This design was run with modified .lib files in place of the original ASAP7 PDK's. Gate delays, capacitances and power were changed (see the excerpt below), so these are not the results of the original ASAP7. The PDK's .lef, .gds and wire RC files are unchanged.

==> config.mk <==
export PLATFORM = asap7
export DESIGN_NAME = mmio_timer
export DESIGN_NICKNAME = d
export VERILOG_FILES = /design/src/rtl/mmio_timer.sv
export SDC_FILE = /design/constraint.sdc
export NUM_CORES = 1
export LEC_CHECK = 0
export BC_NLDM_LIB_FILES = /design/modified/asap7sc7p5t_AO_RVT_FF_nldm_211120.lib /design/modified/asap7sc7p5t_INVBUF_RVT_FF_nldm_220122.lib /design/modified/asap7sc7p5t_OA_RVT_FF_nldm_211120.lib /design/modified/asap7sc7p5t_SIMPLE_RVT_FF_nldm_211120.lib /design/modified/asap7sc7p5t_SEQ_RVT_FF_nldm_220123.lib
export BUFFER_PORTS_ARGS = -buffer_cell BUFx2_ASAP7_75t_R
export CORE_MARGIN = 2.5
export CORE_UTILIZATION = 50
export CORNER = BC
export CTS_CLUSTER_SIZE = 40
export DETAILED_ROUTE_END_ITERATION = 10
export PLACE_DENSITY = 0.72
export SLEW_MARGIN = 15
export SYNTH_ARGS = -nofsm -noshare
export SYNTH_HDL_FRONTEND = slang
export SYNTH_SLANG_ARGS = --single-unit
==> constraint.sdc <==
# times in ps, capacitances in fF
create_clock -name clk -period 630 [get_ports clk]
set_input_delay 31.5 -clock clk [delete_from_list [all_inputs] [get_ports clk]]
set_output_delay 31.5 -clock clk [all_outputs]
set_load 2 [all_outputs]
==> src/rtl/mmio_timer.sv <==
// Memory-mapped prescaled down-counter on the CPU data port, with one-shot and
// periodic modes, a sticky expiry flag and a level interrupt.
module mmio_timer #(
    parameter logic [31:0] BASE_ADDR = 32'h0000_0040
) (
    input  logic        clk,
    input  logic        reset,
    input  logic [31:0] memory_address2,
    input  logic        memory_write_enable2,
    input  logic [31:0] memory_wdata2,
    output logic [31:0] memory_rdata2,
    output logic        hit,
    output logic        irq
);

    localparam logic [2:0] REG_CTRL     = 3'd0;
    localparam logic [2:0] REG_LOAD     = 3'd1;
    localparam logic [2:0] REG_COUNT    = 3'd2;
    localparam logic [2:0] REG_STATUS   = 3'd3;
    localparam logic [2:0] REG_PRESCALE = 3'd4;

    localparam logic [0:0] ST_IDLE    = 1'b0;
    localparam logic [0:0] ST_RUNNING = 1'b1;

    logic        r_en;
    logic        r_reload;
    logic        r_irq_en;
    logic [31:0] r_load;
    logic [31:0] r_count;
    logic        r_expired;
    logic [15:0] r_prescale;
    logic [15:0] r_pcnt;

    logic [4:0]  w_offset;
    logic [2:0]  w_idx;
    logic        w_hit;
    logic        w_wr;
    logic        w_wr_ctrl;
    logic        w_wr_load;
    logic        w_wr_count;
    logic        w_wr_status;
    logic        w_wr_prescale;
    logic [0:0]  w_state;
    logic        w_tick;
    logic        w_expire;
    logic [1:0]  w_unused_addr;

    // Byte lanes are not decoded; every access is treated as a full word.
    assign w_unused_addr = memory_address2[1:0];
    assign w_offset      = memory_address2[4:0];
    assign w_idx         = w_offset[4:2];
    assign w_hit         = (memory_address2[31:5] == BASE_ADDR[31:5]) && (w_offset < 5'h14);
    assign hit           = w_hit;

    assign w_wr          = w_hit && memory_write_enable2;
    assign w_wr_ctrl     = w_wr && (w_idx == REG_CTRL);
    assign w_wr_load     = w_wr && (w_idx == REG_LOAD);
    assign w_wr_count    = w_wr && (w_idx == REG_COUNT);
    assign w_wr_status   = w_wr && (w_idx == REG_STATUS);
    assign w_wr_prescale = w_wr && (w_idx == REG_PRESCALE);

    assign w_state  = r_en ? ST_RUNNING : ST_IDLE;
    assign w_tick   = (w_state == ST_RUNNING) && (r_pcnt == r_prescale);
    assign w_expire = w_tick && (r_count == 32'd0);

    assign irq = r_expired && r_irq_en;

    always_comb begin
        memory_rdata2 = 32'h0;
        if (w_hit) begin
            case (w_idx)
                REG_CTRL:     memory_rdata2 = {29'h0, r_irq_en, r_reload, r_en};
                REG_LOAD:     memory_rdata2 = r_load;
                REG_COUNT:    memory_rdata2 = r_count;
                REG_STATUS:   memory_rdata2 = {31'h0, r_expired};
                REG_PRESCALE: memory_rdata2 = {16'h0, r_prescale};
                default:      memory_rdata2 = 32'h0;
            endcase
        end
    end

    always_ff @(posedge clk or posedge reset) begin
        if (reset) begin
            r_en       <= 1'b0;
            r_reload   <= 1'b0;
            r_irq_en   <= 1'b0;
            r_load     <= 32'h0;
            r_count    <= 32'h0;
            r_expired  <= 1'b0;
            r_prescale <= 16'h0;
            r_pcnt     <= 16'h0;
        end else begin
            // A software CTRL write overrides the one-shot auto-stop.
            if (w_wr_ctrl) begin
                r_en     <= memory_wdata2[0];
                r_reload <= memory_wdata2[1];
                r_irq_en <= memory_wdata2[2];
            end else if (w_expire && !r_reload) begin
                r_en <= 1'b0;
            end

            if (w_wr_load) begin
                r_load <= memory_wdata2;
            end

            if (w_wr_prescale) begin
                r_prescale <= memory_wdata2[15:0];
            end

            // Reload samples the LOAD value from before any same-cycle write.
            if (w_wr_count) begin
                r_count <= memory_wdata2;
            end else if (w_tick) begin
                if (r_count != 32'd0) begin
                    r_count <= r_count - 32'd1;
                end else if (r_reload) begin
                    r_count <= r_load;
                end
            end

            // Set beats clear so an expiry landing on a clear is not lost.
            r_expired <= w_expire || (r_expired && !(w_wr_status && memory_wdata2[0]));

            if (w_wr_count || (w_wr_ctrl && memory_wdata2[0] && !r_en)) begin
                r_pcnt <= 16'h0;
            end else if ((w_state == ST_IDLE) || w_tick) begin
                r_pcnt <= 16'h0;
            end else begin
                r_pcnt <= r_pcnt + 16'd1;
            end
        end
    end

endmodule

==> asap7_excerpts/config.mk <==
# From asap7/config.mk (excerpt)
# A value set with ?= is a default, which the design's own settings replace.
export DONT_USE_CELLS          = *x1p*_ASAP7* *xp*_ASAP7*
export DONT_USE_CELLS          += SDF* ICG*
export MIN_ROUTING_LAYER       ?= M2
export MIN_CLK_ROUTING_LAYER   ?= M4
export MAX_ROUTING_LAYER       ?= M7
==> asap7_excerpts/tech.lef <==
# From asap7/lef/asap7_tech_1x_201209.lef (excerpt)
LAYER M2
  TYPE ROUTING ;
  DIRECTION HORIZONTAL ;
  WIDTH 0.018 ;
  PITCH 0.045 0.036 ;
END M2
LAYER M3
  TYPE ROUTING ;
  DIRECTION VERTICAL ;
  PITCH 0.036 ;
  WIDTH 0.018 ;
END M3
LAYER M4
  TYPE ROUTING ;
  DIRECTION HORIZONTAL ;
  PITCH 0.048 ;
  WIDTH 0.024 ;
END M4
LAYER M5
  TYPE ROUTING ;
  DIRECTION VERTICAL ;
  PITCH 0.048 ;
  WIDTH 0.024 ;
END M5
LAYER M6
  TYPE ROUTING ;
  DIRECTION HORIZONTAL ;
  PITCH 0.064 ;
  WIDTH 0.032 ;
END M6
LAYER M7
  TYPE ROUTING ;
  DIRECTION VERTICAL ;
  PITCH 0.064 ;
  WIDTH 0.032 ;
  TYPE ROUTING ;
  DIRECTION VERTICAL ;
END M7
# From asap7/lef/asap7sc7p5t_28_R_1x_220121a.lef (excerpt)
SITE asap7sc7p5t
  CLASS CORE ;
  SIZE 0.054 BY 0.270 ;
END asap7sc7p5t
==> asap7_excerpts/setRC.tcl <==
# From asap7/setRC.tcl (excerpt)
# Resistance in kohm and capacitance in fF, per um of wire. Final timing uses extracted values instead.
set_layer_rc -layer M2 -resistance 4.62311E-02 -capacitance 1.84542E-01
set_layer_rc -layer M3 -resistance 3.63251E-02 -capacitance 1.53955E-01
set_layer_rc -layer M4 -resistance 2.03083E-02 -capacitance 1.89434E-01
set_layer_rc -layer M5 -resistance 1.93005E-02 -capacitance 1.71593E-01
set_layer_rc -layer M6 -resistance 1.18619E-02 -capacitance 1.76146E-01
set_layer_rc -layer M7 -resistance 1.25311E-02 -capacitance 1.47030E-01
set_wire_rc -signal -resistance 3.23151E-02 -capacitance 1.73323E-01
set_wire_rc -clock -resistance 5.13971E-02 -capacitance 1.44549E-01
==> asap7_excerpts/modified/cells.lib <==
/* Modified .lib (not the original ASAP7 values) */
/* Excerpt of the modified library that the flow read. It holds, for a selection of cell families,
   the type with the most total area after synthesis of run 1. It also covers part of the worst
   setup path after synthesis of run 1. Some of that path's arcs have their delay table, with only
   the index points near the path's slews and loads. The other tables are samples, cut to their
   first index points. All files have the units and conditions of the first. Everything else is left
   out. */
/* /design/modified/asap7sc7p5t_AO_RVT_FF_nldm_211120.lib (modified) */
library (asap7sc7p5t_AO_RVT_FF_nldm_211120) {
  delay_model : table_lookup;
  capacitive_load_unit (1,ff);
  leakage_power_unit : "1pW";
  time_unit : "1ps";
  voltage_unit : "1V";
  input_threshold_pct_fall : 50;
  input_threshold_pct_rise : 50;
  nom_voltage : 0.77;
  output_threshold_pct_fall : 50;
  output_threshold_pct_rise : 50;
  slew_lower_threshold_pct_fall : 10;
  slew_lower_threshold_pct_rise : 10;
  slew_upper_threshold_pct_fall : 90;
  slew_upper_threshold_pct_rise : 90;
  lu_table_template (delay_template_7x7_x1) {
    variable_1 : input_net_transition;
    variable_2 : total_output_net_capacitance;
  }
  cell (AO221x1_ASAP7_75t_R) {
    area : 0.1458;
    leakage_power () {
      value : 93.9373;
    }
    pin (Y) {
      direction : output;
      function : "(A1 * A2) + (B1 * B2) + (C)";
      max_capacitance : 46.08;
      timing () {
        related_pin : "A1";
        timing_sense : positive_unate;
        timing_type : combinational;
        cell_rise (delay_template_7x7_x1) {
          index_1 ("5, 10, 20");
          index_2 ("0.72, 1.44");
          values ( \
            "13.3299, 15.0406", \
            "14.2262, 15.9391", \
            "16.2588, 17.965" \
          );
        }
      }
    }
    pin (A1) {
      direction : input;
      capacitance : 0.471958;
    }
    pin (A2) {
      direction : input;
      capacitance : 0.441191;
    }
    pin (B1) {
      direction : input;
      capacitance : 0.513392;
    }
    pin (B2) {
      direction : input;
      capacitance : 0.483827;
    }
    pin (C) {
      direction : input;
      capacitance : 0.480971;
    }
  }
}
/* /design/modified/asap7sc7p5t_INVBUF_RVT_FF_nldm_220122.lib (modified) */
library (asap7sc7p5t_INVBUF_RVT_FF_nldm_211120) {
  lu_table_template (delay_template_7x7_x1) {
    variable_1 : input_net_transition;
    variable_2 : total_output_net_capacitance;
  }
  cell (BUFx2_ASAP7_75t_R) {
    area : 0.0729;
    leakage_power () {
      value : 110.463;
    }
    pin (Y) {
      direction : output;
      function : "A";
      max_capacitance : 92.16;
      timing () {
        related_pin : "A";
        timing_sense : positive_unate;
        timing_type : combinational;
        cell_rise (delay_template_7x7_x1) {
          index_1 ("5, 10, 20");
          index_2 ("1.44, 2.88, 5.76");
          values ( \
            "8.9831, 10.6021, 13.4728", \
            "10.0625, 11.6773, 14.5498", \
            "11.9754, 13.5801, 16.4454" \
          );
        }
      }
    }
    pin (A) {
      direction : input;
      capacitance : 0.582812;
    }
  }
  cell (INVx1_ASAP7_75t_R) {
    area : 0.04374;
    leakage_power () {
      value : 29.6807;
    }
    pin (Y) {
      direction : output;
      function : "!A";
      max_capacitance : 46.08;
      timing () {
        related_pin : "A";
        timing_sense : negative_unate;
        timing_type : combinational;
        cell_rise (delay_template_7x7_x1) {
          index_1 ("5, 10, 20");
          index_2 ("0.72, 1.44");
          values ( \
            "3.65512, 5.04493", \
            "4.69528, 6.22841", \
            "6.1673, 8.20377" \
          );
        }
      }
    }
    pin (A) {
      direction : input;
      capacitance : 0.451253;
    }
  }
}
/* /design/modified/asap7sc7p5t_OA_RVT_FF_nldm_211120.lib (modified) */
library (asap7sc7p5t_OA_RVT_FF_nldm_211120) {
  lu_table_template (delay_template_7x7_x1) {
    variable_1 : input_net_transition;
    variable_2 : total_output_net_capacitance;
  }
  power_lut_template (power_template_7x7_x1) {
    variable_1 : input_transition_time;
    variable_2 : total_output_net_capacitance;
  }
  cell (OA21x2_ASAP7_75t_R) {
    area : 0.10206;
    leakage_power () {
      value : 215.475;
    }
    pin (Y) {
      direction : output;
      function : "(A1 * B) + (A2 * B)";
      max_capacitance : 92.16;
      timing () {
        related_pin : "A1";
        timing_sense : positive_unate;
        timing_type : combinational;
        cell_rise (delay_template_7x7_x1) {
          index_1 ("5, 10");
          index_2 ("1.44, 2.88, 5.76");
          values ( \
            "15.4645, 17.9666, 22.2526", \
            "16.9095, 19.4122, 23.6948" \
          );
        }
      }
      internal_power () {
        related_pin : "B";
        when : "(!A1 * A2)";
        rise_power (power_template_7x7_x1) {
          index_1 ("5, 10");
          index_2 ("1.44, 2.88, 5.76");
          values ( \
            "0.123816, 0.129546, 0.135931", \
            "0.120452, 0.125801, 0.132526" \
          );
        }
      }
    }
    pin (A1) {
      direction : input;
      capacitance : 0.537971;
    }
    pin (A2) {
      direction : input;
      capacitance : 0.564186;
    }
    pin (B) {
      direction : input;
      capacitance : 0.553599;
    }
  }
}
/* /design/modified/asap7sc7p5t_SIMPLE_RVT_FF_nldm_211120.lib (modified) */
library (asap7sc7p5t_SIMPLE_RVT_FF_nldm_250407) {
  lu_table_template (delay_template_7x7) {
    variable_1 : input_net_transition;
    variable_2 : total_output_net_capacitance;
  }
  power_lut_template (power_template_7x7) {
    variable_1 : input_transition_time;
    variable_2 : total_output_net_capacitance;
  }
  cell (AND2x2_ASAP7_75t_R) {
    area : 0.08748;
    cell_leakage_power : 160.846;
    leakage_power () {
      value : 160.846;
    }
    pin (Y) {
      direction : output;
      function : "(A * B)";
      max_capacitance : 92.16;
    }
    pin (A) {
      direction : input;
      capacitance : 0.548561;
    }
    pin (B) {
      direction : input;
      capacitance : 0.559701;
    }
  }
  cell (AND2x4_ASAP7_75t_R) {
    area : 0.1458;
    pin (Y) {
      direction : output;
      function : "(A * B)";
      max_capacitance : 184.32;
      timing () {
        related_pin : "B";
        timing_sense : positive_unate;
        timing_type : combinational;
        cell_rise (delay_template_7x7) {
          index_1 ("5, 10");
          index_2 ("2.88, 5.76");
          values ( \
            "14.0492, 16.5452", \
            "15.5063, 17.9984" \
          );
        }
      }
    }
    pin (A) {
      direction : input;
      capacitance : 1.09444;
    }
    pin (B) {
      direction : input;
      capacitance : 1.05468;
    }
  }
  cell (NAND2x1_ASAP7_75t_R) {
    area : 0.08748;
    cell_leakage_power : 69.3717;
    leakage_power () {
      value : 69.3717;
    }
    pin (Y) {
      direction : output;
      function : "(!A) + (!B)";
      max_capacitance : 46.08;
      timing () {
        related_pin : "A";
        timing_sense : negative_unate;
        timing_type : combinational;
        cell_rise (delay_template_7x7) {
          index_1 ("5, 10");
          index_2 ("0.72, 1.44");
          values ( \
            "4.96316, 6.24461", \
            "6.01215, 7.30125" \
          );
        }
      }
      internal_power () {
        related_pin : "B";
        rise_power (power_template_7x7) {
          index_1 ("5, 10");
          index_2 ("0.72, 1.44");
          values ( \
            "0.222733, 0.243519", \
            "0.203146, 0.22118" \
          );
        }
      }
    }
    pin (A) {
      direction : input;
      capacitance : 1.04661;
    }
    pin (B) {
      direction : input;
      capacitance : 1.04813;
    }
  }
  cell (NOR2x1_ASAP7_75t_R) {
    area : 0.08748;
    cell_leakage_power : 86.2411;
    leakage_power () {
      value : 86.2411;
    }
    pin (Y) {
      direction : output;
      function : "(!A * !B)";
      max_capacitance : 46.08;
      timing () {
        related_pin : "A";
        timing_sense : negative_unate;
        timing_type : combinational;
        cell_rise (delay_template_7x7) {
          index_1 ("5, 10, 20");
          index_2 ("0.72, 1.44, 2.88");
          values ( \
            "6.45256, 8.24906, 11.7628", \
            "7.61158, 9.46542, 12.9967", \
            "9.10477, 11.3151, 15.2389" \
          );
        }
      }
    }
    pin (A) {
      direction : input;
      capacitance : 0.958707;
    }
    pin (B) {
      direction : input;
      capacitance : 0.971687;
    }
  }
  cell (OR3x1_ASAP7_75t_R) {
    area : 0.08748;
    cell_leakage_power : 91.7364;
    leakage_power () {
      value : 91.7364;
    }
    pin (Y) {
      direction : output;
      function : "(A) + (B) + (C)";
      max_capacitance : 46.08;
      timing () {
        related_pin : "C";
        timing_sense : positive_unate;
        timing_type : combinational;
        cell_fall (delay_template_7x7) {
          index_1 ("20, 40");
          index_2 ("1.44, 2.88, 5.76");
          values ( \
            "26.3829, 30.8987, 38.7352", \
            "29.1764, 33.8226, 41.7698" \
          );
        }
      }
    }
    pin (A) {
      direction : input;
      capacitance : 0.607936;
    }
    pin (B) {
      direction : input;
      capacitance : 0.570264;
    }
    pin (C) {
      direction : input;
      capacitance : 0.601029;
    }
  }
  cell (OR5x1_ASAP7_75t_R) {
    area : 0.11664;
    pin (Y) {
      direction : output;
      function : "(A) + (B) + (C) + (D) + (E)";
      max_capacitance : 46.08;
      timing () {
        related_pin : "E";
        timing_sense : positive_unate;
        timing_type : combinational;
        cell_fall (delay_template_7x7) {
          index_1 ("20, 40");
          index_2 ("1.44, 2.88, 5.76");
          values ( \
            "39.1861, 44.6507, 53.6414", \
            "41.7221, 47.1924, 56.2166" \
          );
        }
      }
    }
    pin (A) {
      direction : input;
      capacitance : 0.527626;
    }
    pin (B) {
      direction : input;
      capacitance : 0.485905;
    }
    pin (C) {
      direction : input;
      capacitance : 0.484041;
    }
    pin (D) {
      direction : input;
      capacitance : 0.484418;
    }
    pin (E) {
      direction : input;
      capacitance : 0.522334;
    }
  }
  cell (TIEHIx1_ASAP7_75t_R) {
    area : 0.04374;
    cell_leakage_power : 0.934034;
    leakage_power () {
      value : 0.934034;
    }
    pin (H) {
      direction : output;
      function : "1";
    }
  }
  cell (XNOR2x2_ASAP7_75t_R) {
    area : 0.16038;
    cell_leakage_power : 186.782;
    leakage_power () {
      value : 186.782;
    }
    pin (Y) {
      direction : output;
      function : "(A * B) + (!A * !B)";
      max_capacitance : 92.16;
    }
    pin (A) {
      direction : input;
      capacitance : 0.85497;
    }
    pin (B) {
      direction : input;
      capacitance : 0.801329;
    }
  }
  cell (XOR2x2_ASAP7_75t_R) {
    area : 0.16038;
    pin (Y) {
      direction : output;
      function : "(A * !B) + (!A * B)";
      max_capacitance : 92.16;
      timing () {
        related_pin : "B";
        timing_sense : non_unate;
        timing_type : combinational;
        cell_rise (delay_template_7x7) {
          index_1 ("10, 20, 40");
          index_2 ("1.44, 2.88");
          values ( \
            "16.2509, 17.9314", \
            "18.1455, 19.8244", \
            "20.9799, 22.6514" \
          );
        }
      }
    }
    pin (A) {
      direction : input;
      capacitance : 0.786703;
    }
    pin (B) {
      direction : input;
      capacitance : 0.854575;
    }
  }
}
/* /design/modified/asap7sc7p5t_SEQ_RVT_FF_nldm_220123.lib (modified) */
library (asap7sc7p5t_SEQ_RVT_FF_nldm_220123) {
  lu_table_template (delay_template_7x7) {
    variable_1 : input_net_transition;
    variable_2 : total_output_net_capacitance;
  }
  power_lut_template (passive_power_template_7x1) {
    variable_1 : input_transition_time;
  }
  cell (DFFASRHQNx1_ASAP7_75t_R) {
    area : 0.37908;
    leakage_power () {
      value : 312.7;
    }
    pin (QN) {
      direction : output;
      function : "IQN";
      max_capacitance : 46.08;
      timing () {
        related_pin : "CLK";
        timing_sense : non_unate;
        timing_type : rising_edge;
        cell_fall (delay_template_7x7) {
          index_1 ("5, 10");
          index_2 ("1.44, 2.88, 5.76, 11.52");
          values ( \
            "29.5217, 34.1323, 41.1646, 52.5058", \
            "30.6439, 35.255, 42.2852, 53.6259" \
          );
        }
      }
    }
    pin (CLK) {
      direction : input;
      capacitance : 0.357238;
      internal_power () {
        when : "(!D * !RESETN * !SETN * !QN)";
        rise_power (passive_power_template_7x1) {
          index_1 ("5, 10");
          values ( \
            "0.324465, 0.31977" \
          );
        }
      }
    }
    pin (D) {
      direction : input;
      capacitance : 0.442635;
    }
    pin (RESETN) {
      direction : input;
      capacitance : 0.570065;
    }
    pin (SETN) {
      direction : input;
      capacitance : 0.826767;
    }
    ff (IQN,IQNN) {
      clear : "!SETN";
      clocked_on : "CLK";
      next_state : "!D";
      preset : "!RESETN";
    }
  }
}
(results with the modified .lib)
# Use of the excerpt's cells after synthesis of run 1
[synth_cells_by_type]
columns = ["cell_type", "n", "area_um2"]
rows = [
  ["DFFASRHQNx1", 100, 37.908],
  ["NAND2x1", 81, 7.086],
  ["OA21x2", 51, 5.205],
  ["XNOR2x2", 29, 4.651],
  ["BUFx2", 62, 4.520],
  ["AND2x2", 50, 4.374],
  ["OR3x1", 27, 2.362],
  ["AO221x1", 15, 2.187],
  ["XOR2x2", 13, 2.085],
  ["INVx1", 33, 1.443],
  ["OR5x1", 10, 1.166],
  ["NOR2x1", 13, 1.137],
  ["AND2x4", 1, 0.146],
  ["TIEHIx1", 1, 0.044],
  ["other types (22)", 228, 27.804],
  ["all cells", 714, 102.118],
]

# Worst setup path after synthesis of run 1, arc by arc
# No wires, ideal clock.
[synth_path_start]
path_kind = "register -> register"
launch_clk_at_ps = 0.0
[synth_arcs]
columns = ["cell_type", "pins", "edges", "in_slew_ps", "output_load_fF", "cell_delay_ps", "out_arrival_ps"]
rows = [
  ["DFFASRHQNx1", "CLK -> QN", "rise -> fall", 0.0, 4.17, 36.2, 36.2],
  ["OR5x1", "D -> Y", "fall -> fall", 24.1, 3.49, 47.0, 83.1],
  ["OR5x1", "E -> Y", "fall -> fall", 27.1, 2.69, 44.8, 127.9],
  ["OR5x1", "E -> Y", "fall -> fall", 23.0, 2.97, 45.3, 173.3],
  ["OR3x1", "C -> Y", "fall -> fall", 24.4, 1.46, 27.1, 200.3],
  ["XOR2x2", "B -> Y", "fall -> rise", 13.2, 1.05, 16.4, 216.7],
  ["AND2x4", "B -> Y", "rise -> rise", 5.1, 0.44, 12.0, 228.7],
]
[synth_capture]
arrival_ps = 228.7
required_time_ps = 619.4
slack_ps = 390.7

(results with the modified .lib)
==> impl_metrics.py, run 1 <==
metrics = {
    "hold_path": {
        "hold_end": "r_count[27]$_DFFE_PP0P_",
        "hold_path_depth": 3,
        "hold_class": "in -> reg",
        "hp-start": "memory_wdata2[27]",
    },
    "yosys": {
        "seq_area_frac_synth_pct": 37.1,
        "netlist_instances": 714,
        "synth_area_leaders": "DFFASRHQNx1 (37%), NAND2x1 (6.9%), OA21x2 (5.1%)",
        "synth_top_cell_area_share_pct": 37.1,
        "synth-simple-area-share_pct": 25.5,
        "synth.cell_area_um2": 102,
        "synth-seq-cells": 100,
        "synth_compound_area_share_pct": 24.9,
        "synth_comb_area_leader": "simple AND/OR/NAND/NOR gates",
        "ys_warn_count": 1,
        "synth_xor_area_share_pct": 6.60,
        "synth_area_per_cell_um2": 0.143,
        "yosysTopAreaCell": "DFFASRHQNx1",
        "synth_fa_ha_area_share_pct": 0,
        "synth_cell_type_count": 36,
    },
    "worst_setup_path": {
        "r2r-end": "r_count[12]$_DFFE_PP0P_",
        "arrival_ps": 383,
        "reg2reg_depth": 6,
        "start_kind": "flop",
        "cp_max_fo": 19,
        "crit_path_end_kind": "flop",
        "worstPathRequired_ps": 659,
        "reg2reg_from": "r_count[0]$_DFFE_PP0P_",
        "r2r_setup_slack_ps": 276,
        "worstSetupPathType": "reg -> reg",
    },
    "sta": {
        "max_freq_mhz": 2820,
        "worst_pin_slew_ps": 245,
        "setup_tns_ps": 0,
        "timing.final.crit_share_pct": 56.2,
        "finClkSkew_ps": 2.80,
        "worst_hold_slack_ps": 8.36,
        "drv_slew": 0,
        "max_slew_margin_pct": 23.4,
        "rsz0062_at_grt": "false",
        "period_minus_slack_ps": 354,
        "layout_setup_ws_ps": 276,
        "setup_viol": 0,
        "finalHoldViolations": 0,
    },
    "clocking": {
        "htreeDepth": 3,
        "cts_buffers": 9,
        "hold_buffers": 0,
        "cts-root-buf": "BUFx4",
        "cts_setup_buffers": 0,
        "clock_latency_ps": 34,
        "cts.sinks": 100,
        "cts_tree": "built",
        "postCtsResizedCells": 0,
        "clockBufferDepth": 2,
        "clk_pin_slew_worst_paths_ps": 13,
    },
    "finish": {
        "diodes": 0,
        "n_fill_cell": 1063,
        "area_growth_pct": 11.9,
        "stdcell_count": 970,
        "postLayoutCoreUtil_pct": 57.3,
        "stdcell_area_um2": 114,
        "multi_input_area_um2": 58.1,
        "final_nets": 928,
        "ff_latch_area_um2": 37.9,
        "drive_gt1_share_pct": 37.6,
    },
    "grt": {
        "grt_max_degree": 65,
        "grtUsageTotal_pct": 8.37,
        "grt_pass1_vias": 7074,
        "grt_overflow": 0,
        "grt_pass1_wl_um": 3980,
    },
    "floorplanning": {
        "start_util_pct": 51.2,
        "coreArea_um2": 199,
        "fp-row-count": 52,
        "io_pins": 101,
        "fp.dieW_um": 19.3,
        "chipHeight_um": 19.3,
        "dieArea_um2": 372,
    },
    "placed_design": {
        "pre_cts_ws_ps": 248,
        "place_hpwl_um": 1840,
        "portBuffers": 98,
        "gp_congestion": 0.587,
        "dpl.cell_count": 954,
        "placed_cell_area_um2": 112,
    },
    "power": {
        "p_comb_share_pct": 9.4,
        "p_int_mw": 0.241,
        "cellPowerDensity_nw_per_um2": 2890,
        "seqPwrFrac_pct": 50.0,
        "power_mw": 0.330,
        "p_leak_nw": 96.8,
        "sw_frac_of_total_pct": 26.9,
        "ir_worst_vdd_mv": 1.01,
        "power.switching_mw": 0.0888,
        "p_clk_share_pct": 40.6,
    },
    "detailed_routing": {
        "drt_iter0_markers": 216,
        "ant_nets": 0,
        "dr_total_vias": 7836,
        "post_drt_wl_per_cell_um": 2.69,
        "drt_pass1_iterations": 4,
        "via_per_inst": 8.08,
        "routed_wl_um": 2610,
        "drcViolationCount": 0,
    },
    "flow_run": {
        "maxCapViolCount": 0,
    },
    "outcome": {
        "status": "completed",
    },
}
power by group through the flow:
stage	clock [mW]	sequential, mW	combinational, mW
floorplan	0	0.169	0.0177
global placement	0	0.169	0.0303
CTS	0.136	0.165	0.0307
finish	0.134	0.165	0.0310
detailed placement	0	0.169	0.0307
global route	0.141	0.165	0.0330
state kept, by name, summed over array words and instances (netlist names):
signal and cells:
r_count 32, r_load 32, r_pcnt 16, r_prescale 16
r_en 1, r_expired 1, r_irq_en 1, r_reload 1
cells in the mapped netlist:
cell type and number:
BUFx3 1, AO31x2 1, INVx1 33, OR3x1 27, OA211x2 22, OA22x2 15
OAI22x1 34, AO32x1 2, OR5x1 10, OA21x2 51, AOI21x1 13, OR4x1 10
AOI221x1 3, DFFASRHQNx1 100, NAND2x1 81, AND3x1 39, XNOR2x2 29, AND4x1 25
NAND3x1 4, AO221x1 15, OAI21x1 9, OA222x2 3, OA31x2 8, AND5x1 8
AO211x2 3, BUFx2 62, XOR2x2 13, AOI22x1 3, OR2x2 12, NOR2x1 13
OR4x2 1, AND2x4 1, AOI211x1 2, TIEHIx1 1, AO21x1 10, AND2x2 50
logic make-up (layout without fill, tap and decap cells):
logic type                count (synthesis)  in the layout
DFF                                     100            100
buffers and inverters                    96            149
and+or+nand+nor                         281            281
other                                     1            100
AOI/OAI and AO/OA                       194            194
xor gates and xnor gates                 42             42
worst max-delay path: stages, from the launching register on:
cell,delay [ps]
DFFASRHQNx1,44
AND4x1,54
AND4x1,74
AND4x1,92
NOR2x1,22
OR4x1,29
OA211x2,25
routing by layer:
layer  wire (um)  global-route usage (%)  share of wire, %
M2           903                    18.8                35
M3          1240                    16.5                47
M6             0                       0                 0
M4           373                    3.16                14
M5            90                    2.40               3.5
M7             0                       0                 0
cell usage in the layout (no fill, tap or decap), drive strengths merged, types with 9 or more instances in the layout:
cell type,synthesis,layout
AND3,39,39
XOR2,13,13
OA211,22,22
OAI22,34,34
AOI21,13,13
OAI21,9,9
OR3,27,27
AO21,10,10
AND2,51,51
OR5,10,10
OR4,11,11
OR2,12,12
OA21,51,51
DFFASRHQN,100,100
INV,33,35
BUF,63,114
NAND2,81,81
XNOR2,29,29
OA22,15,15
TIEHI,1,100
AO221,15,15
NOR2,13,13
AND4,25,25
worst max-delay path by stage:
stage / from / end / slack (ps)
2_1_floorplan: r_pcnt[0]$_DFF_PP0_ / r_pcnt[15]$_DFF_PP0_ / 391
3_3_place_gp: memory_address2[4] / r_pcnt[12]$_DFF_PP0_ / 259
3_5_place_dp: memory_address2[4] / r_pcnt[9]$_DFF_PP0_ / 248
4_1_cts: r_count[0]$_DFFE_PP0P_ / r_count[12]$_DFFE_PP0P_ / 285
5_1_grt: r_count[0]$_DFFE_PP0P_ / r_count[12]$_DFFE_PP0P_ / 271
6_report: r_count[0]$_DFFE_PP0P_ / r_count[12]$_DFFE_PP0P_ / 276
cell type report:
class | count | share of cell area, %
Clock buffer | 14 | 1.62
Clock inverter | 2 | 0.153
Inverter | 33 | 1.26
Multi-Input combinational cell | 517 | 50.9
Sequential cell | 100 | 33.2
Tap cell | 104 | 2.65
Tie cell | 100 | 3.83
Timing Repair Buffer | 100 | 6.41
Power figures use the tool's default switching activity.
==> run 2: changes to the inputs <==
ABC_AREA = 1   (was not set)
PLACE_DENSITY = 0.71   (was 0.72)
clock period = 350 ps   (was 630 ps; I/O delays follow)
(results with the modified .lib)
==> run 2 against run 1 <==
Clock skew increased by 0.39 ps. Largest power group unchanged. Critical path type is now in -> reg. First-iteration DRC count decreased by 4.6%. Critical endpoint is now r_count[10]$_DFFE_PP0P_. Power increased by 78%. Critical path depth increased by 6. Largest cell class unchanged. Area after synthesis increased by 14%. Sequential power increased by 60%.
==> impl_metrics.py, run 2 <==
metrics = {
    "outcome": {
        "status": "completed",
    },
    "yosys": {
        "ys.flop_type": "DFFASRHQNx1",
        "synth_cell_type_count": 31,
        "seq_area_frac_synth_pct": 32.7,
        "synth_comb_area_leader": "simple AND/OR/NAND/NOR gates",
        "netlist_instances": 926,
        "synth_fa_ha_area_share_pct": 0,
        "synth-simple-area-share_pct": 36.2,
        "synth_xor_area_share_pct": 5.53,
        "yosysTopAreaCell": "DFFASRHQNx1",
        "synth_area_leaders": "DFFASRHQNx1 (33%), NAND2x1 (13%), NOR2x1 (8.5%)",
        "async_flop_share_pct": 100,
        "synth_top_cell_area_share_pct": 32.7,
        "yosysMostFrequentCell": "NAND2x1",
        "ys_warn_count": 1,
        "synth.cell_area_um2": 116,
        "synth-seq-cells": 100,
        "synth_area_per_cell_um2": 0.125,
        "synth_compound_area_share_pct": 17.1,
        "synthTopCellsByCount": "NAND2x1 (178), INVx1 (152), NOR2x1 (113)",
    },
    "hold_path": {
        "hold_path_depth": 4,
        "hold_end": "r_load[27]$_DFFE_PP0P_",
        "hp-start": "memory_wdata2[27]",
        "hold_class": "in -> reg",
    },
    "sta": {
        "setup_tns_ps": 0,
        "max_freq_mhz": 4280,
        "worst_pin_slew_ps": 177,
        "rsz0062_at_grt": "false",
        "period_minus_slack_ps": 233,
        "timing.final.crit_share_pct": 66.7,
        "finClkSkew_ps": 3.19,
        "max_slew_margin_pct": 44.7,
        "drv_slew": 0,
        "setup_viol": 0,
        "finalHoldViolations": 0,
    },
    "worst_setup_path": {
        "cp_max_fo": 35,
        "r2r-end": "r_count[31]$_DFFE_PP0P_",
        "worstPathRequired_ps": 373,
        "crit_path_end_kind": "flop",
        "reg2reg_from": "r_count[0]$_DFFE_PP0P_",
        "reg2reg_depth": 14,
        "arrival_ps": 256,
        "start_kind": "input pin",
        "r2r_setup_slack_ps": 127,
        "worstSetupPathType": "in -> reg",
    },
    "placed_design": {
        "placed_cell_area_um2": 129,
        "gp_congestion": 0.562,
        "place_hpwl_um": 2010,
        "portBuffers": 98,
    },
    "clocking": {
        "cts-root-buf": "BUFx4",
        "htreeDepth": 3,
        "cts_tree": "built",
        "cts_buffers": 9,
        "cts_setup_buffers": 0,
        "clock_latency_ps": 34,
        "postCtsResizedCells": 0,
        "hold_buffers": 41,
        "clk_pin_slew_worst_paths_ps": 15,
        "cts.sinks": 100,
        "clockBufferDepth": 2,
    },
    "power": {
        "p_comb_share_pct": 12.8,
        "p_leak_nw": 99.5,
        "p_int_mw": 0.411,
        "ir_worst_vdd_mv": 1.78,
        "sw_frac_of_total_pct": 30.0,
        "power.switching_mw": 0.176,
        "p_clk_share_pct": 42.1,
        "cellPowerDensity_nw_per_um2": 4370,
        "seqPwrFrac_pct": 45.1,
    },
    "finish": {
        "area_growth_pct": 15.5,
        "final_cell_mix": "NAND2x1 (178), INVx1 (152), BUFx2 (140), NOR2x1 (113)",
        "stdcell_area_um2": 134,
        "n_fill_cell": 1297,
        "ff_latch_area_um2": 37.9,
        "final_nets": 1220,
        "top_regs": "r_count (32), r_load (32)",
        "final_common_cell": "NAND2x1",
        "multi_input_area_um2": 68.3,
        "drive_gt1_share_pct": 23.7,
        "diodes": 0,
    },
    "floorplanning": {
        "io_pins": 101,
        "fp-row-count": 55,
        "coreArea_um2": 225,
        "dieArea_um2": 410,
        "start_util_pct": 51.5,
        "fp.dieW_um": 20.2,
        "chipHeight_um": 20.2,
    },
    "grt": {
        "grtUsageTotal_pct": 7.77,
        "grt_max_degree": 82,
        "grt_overflow": 0,
        "grt_pass1_vias": 7543,
        "grt_pass1_wl_um": 4070,
    },
    "detailed_routing": {
        "drcViolationCount": 0,
        "via_per_inst": 6.70,
        "routed_wl_um": 2660,
        "ant_nets": 0,
        "drt_iter0_markers": 206,
        "dr_total_vias": 8496,
        "drt_pass1_iterations": 4,
        "post_drt_wl_per_cell_um": 2.10,
    },
    "flow_run": {
        "maxCapViolCount": 0,
    },
}
[run 2: cell types whose count changed after synthesis, sizes merged, moves of 23 or more]
cell / before / now
OA21: 51 / 9
BUF: 63 / 33
NOR2: 13 / 122
AND4: 25 / 0
OR3: 27 / 0
AO21: 10 / 62
OAI22: 34 / 11
NAND2: 81 / 181
INV: 33 / 159
NAND3: 4 / 56
AND3: 39 / 14
[run 2: how the worst max path moves through the flow]
stage / start / endpoint / slack, ps
floorplan: r_count[8]$_DFFE_PP0P_ / r_count[3]$_DFFE_PP0P_ / 176
global placement: memory_address2[3] / r_count[5]$_DFFE_PP0P_ / 95
detailed placement: memory_address2[3] / r_count[5]$_DFFE_PP0P_ / 95
CTS: memory_address2[3] / r_count[5]$_DFFE_PP0P_ / 130
global route: memory_address2[3] / r_count[11]$_DFFE_PP0P_ / 113
finish: memory_address2[3] / r_count[10]$_DFFE_PP0P_ / 117
[run 2: routing by layer]
metal	global-route usage, %	share of wire (%)	wire length (um)
M2	19.2	40	1080
M3	14.0	44	1170
M4	2.69	13	333
M5	2.14	3.0	79
M6	0	0	0
M7	0	0	0
[run 2: cell families after synthesis]
logic type,Yosys count
AOI/OAI and AO/OA,177
xor gates and xnor gates,40
buffers and inverters,192
DFF,100
other,1
and+or+nand+nor,416
[run 2: worst max-delay path, cell delays in order]
cell	delay (ps)
BUFx2	11
INVx3	9
NAND2x1	15
AOI211x1	12
NAND3x1	10
NOR2x2	37
NAND3x2	30
INVx4	20
AOI21x1	34
BUFx6f	18
NAND2x1	7
NAND2x1	5
[run 2: area by class of cell]
type                    instances  share of cell area (%)
clock buffers                  14                    1.38
clock inverters                 2                   0.152
inverters                     159                    5.32
multi-input cells             633                    50.9
flip-flops and latches        100                    28.3
well taps                     110                    2.39
tie cells                     100                    3.26
repair buffers                150                    8.31
[run 2: power by group through the flow]
stage / clock, mW / combinational [mW] / sequential, mW
final: 0.247 / 0.0751 / 0.264
after global placement: 0 / 0.0651 / 0.271
after CTS: 0.248 / 0.0745 / 0.264
after global routing: 0.264 / 0.0796 / 0.264
after detailed placement: 0 / 0.0652 / 0.271
after floorplan: 0 / 0.0378 / 0.271
[run 2: stage by stage]
step	setup slack, ps	hold WS, ps	std cells	util [%]	power [mW]
final	117	1.28	1268	59.5	0.586
after floorplan	176	16.8	1025	-	0.309
after CTS	130	0.0430	1267	59.5	0.587
after global routing	113	0.0182	1268	59.5	0.607
after global placement	95.3	26.5	1210	57.3	0.336
after detailed placement	95.4	26.7	1210	57.3	0.336
==> run 3: changes to the inputs <==
PLACE_DENSITY = 0.74   (was 0.71)
clock period = 210 ps   (was 350 ps; I/O delays follow)
(results with the modified .lib)
==> run 3 against run 2 <==
Final cell count is 2.8% higher. Sequential share of layout area is 0.49 points lower. Power is 56% higher. Combinational power is 77% higher. Clock power is 38% higher. Core utilization is 1.1 points higher. Register-to-register slack worse by 110 ps. Clock skew is 0.082 ps higher. Worst hold slack worse by 0.10 ps. Via count is 1.2% higher. Design area is 1.8% higher. Critical endpoint is now r_count[23]$_DFFE_PP0P_.
==> impl_metrics.py, run 3 (synthesis results as in run 2) <==
metrics = {
    "detailed_routing": {
        "post_drt_wl_per_cell_um": 2.06,
        "dr_total_vias": 8599,
        "drt_pass1_iterations": 4,
        "via_per_inst": 6.60,
        "drt_iter0_markers": 205,
        "ant_nets": 0,
        "drcViolationCount": 0,
        "routed_wl_um": 2680,
    },
    "worst_setup_path": {
        "reg2reg_from": "r_count[0]$_DFFE_PP0P_",
        "cp_top_family": "simple AND/OR/NAND/NOR gates",
        "crit_buf_inv": 5,
        "max_stage_delay_ps": 42,
        "r2r-end": "r_count[23]$_DFFE_PP0P_",
        "reg2reg_depth": 14,
        "crit_path_end_kind": "flop",
        "start_kind": "flop",
        "cpMaxStageDelayCell": "DFFASRHQNx1",
        "worstPathRequired_ps": 241,
        "critPathLaunch": "r_count[0]$_DFFE_PP0P_",
        "cp.depth": 14,
        "worstSetupPathType": "reg -> reg",
        "endpoint": "r_count[23]$_DFFE_PP0P_",
        "cp_max_fo": 15,
        "arrival_ps": 223,
        "r2r_setup_slack_ps": 18,
        "crit_chain": "NAND2x2, INVx2, NAND3x2, NOR2x2, INVx2, NOR2x2, NAND3x2, INVx3, NAND2x1, AOI21x1, BUFx3, AOI22x1, BUFx2, NAND2x1",
    },
    "power": {
        "cellPowerDensity_nw_per_um2": 6700,
        "p_clk_share_pct": 37.3,
        "sw_frac_of_total_pct": 31.0,
        "power.switching_mw": 0.283,
        "p_int_mw": 0.632,
        "p_leak_nw": 103,
        "p_comb_share_pct": 14.6,
        "seqPwrFrac_pct": 48.1,
        "ir_worst_vdd_mv": 2.62,
    },
    "sta": {
        "drv_slew": 0,
        "timing.final.crit_share_pct": 91.4,
        "worst_hold_slack_ps": 1.17,
        "worst_pin_slew_ps": 104,
        "max_slew_margin_pct": 67.5,
        "setup_tns_ps": 0,
        "rsz0062_at_grt": "false",
        "period_minus_slack_ps": 192,
        "max_freq_mhz": 5210,
        "setup_viol": 0,
        "layout_setup_ws_ps": 18.1,
        "finalHoldViolations": 0,
        "finClkSkew_ps": 3.27,
    },
    "clocking": {
        "cts_tree": "built",
        "htreeDepth": 3,
        "cts-root-buf": "BUFx4",
        "clk_pin_slew_worst_paths_ps": 14,
        "postCtsResizedCells": 0,
        "clockBufferDepth": 2,
        "cts.sinks": 100,
        "cts_buffers": 9,
        "clock_latency_ps": 34,
    },
    "finish": {
        "ff_latch_area_um2": 37.9,
        "n_fill_cell": 1260,
        "final_common_cell": "NAND2x1",
        "final_nets": 1256,
        "top_regs": "r_count (32), r_load (32)",
        "diodes": 0,
        "drive_gt1_share_pct": 25.9,
        "multi_input_area_um2": 68.3,
        "postLayoutCoreUtil_pct": 60.6,
        "final_cell_mix": "NAND2x1 (178), BUFx2 (162), INVx1 (153), NOR2x1 (113)",
        "area_growth_pct": 17.6,
    },
    "floorplanning": {
        "chipHeight_um": 20.2,
        "start_util_pct": 51.5,
        "dieArea_um2": 410,
        "coreArea_um2": 225,
        "fp.dieW_um": 20.2,
        "fp-row-count": 55,
        "io_pins": 101,
    },
    "outcome": {
        "status": "completed",
    },
    "grt": {
        "grt_overflow": 0,
        "grt_pass1_vias": 7803,
        "grt_max_degree": 75,
        "grtUsageTotal_pct": 7.80,
        "grt_pass1_wl_um": 4110,
    },
    "flow_run": {
        "maxCapViolCount": 0,
    },
    "placed_design": {
        "place_hpwl_um": 2070,
        "portBuffers": 98,
        "pre_cts_ws_ps": 24.7,
        "gp_congestion": 0.575,
    },
    "hold_path": {
        "hold_class": "in -> reg",
        "hold_path_depth": 5,
    },
}
-- run 3: area by class of cell --
cell class,count,area share (%)
tap,110,2.35
tie,100,3.20
sequential,100,27.8
clock buffer,12,1.01
timing repair buffer,186,10.2
multi-input combinational,633,50.0
inverter,159,5.22
clock inverter,3,0.160
-- run 3: metrics by stage --
step	area, um2	total power [mW]	cells
after floorplan	120	0.515	1025
final	136	0.915	1303
after global placement	130	0.562	1224
after detailed placement	130	0.563	1224
after global routing	136	0.942	1303
after CTS	136	0.917	1301
-- run 3: worst min path at each step --
stage | startpoint | to | slack, ps
final | memory_wdata2[29] | r_count[29]$_DFFE_PP0P_ | 1
after global routing | memory_wdata2[14] | r_load[14]$_DFFE_PP0P_ | 0.05
after CTS | memory_wdata2[29] | r_count[29]$_DFFE_PP0P_ | 0.1
after detailed placement | memory_wdata2[19] | r_count[19]$_DFFE_PP0P_ | 20
after global placement | memory_wdata2[30] | r_count[30]$_DFFE_PP0P_ | 20
after floorplan | memory_wdata2[19] | r_count[19]$_DFFE_PP0P_ | 10
-- run 3: what timing repair did --
| item | 4_1_cts | 5_1_grt |
|---|---|---|
| setup buffers | 0 | 0 |
| endpoints found under the hold margin | 162 | 2 |
| hold buffers | 62 | 2 |
-- run 3: worst min-delay path, delay by kind of cell --
kind	cells	cell delay, ps
buf+inv	3	24
compound gates	2	9
-- run 3: routing by layer --
metal / part of all wire, % / wire length [um] / global-route usage (%)
M6: 0 / 0 / 0
M2: 37 / 983 / 18.0
M7: 0 / 0 / 0
M4: 14 / 385 / 2.97
M3: 46 / 1240 / 15.1
M5: 2.7 / 73 / 1.94
-- run 3: power groups by stage --
| stage | Clock (mW) | Combinational (mW) | Sequential [mW] |
|---|---|---|---|
| finish | 0.341 | 0.133 | 0.440 |
| global route | 0.361 | 0.141 | 0.440 |
| global placement | 0 | 0.111 | 0.451 |
| CTS | 0.345 | 0.132 | 0.441 |
| detailed placement | 0 | 0.112 | 0.451 |
| floorplan | 0 | 0.0629 | 0.452 |
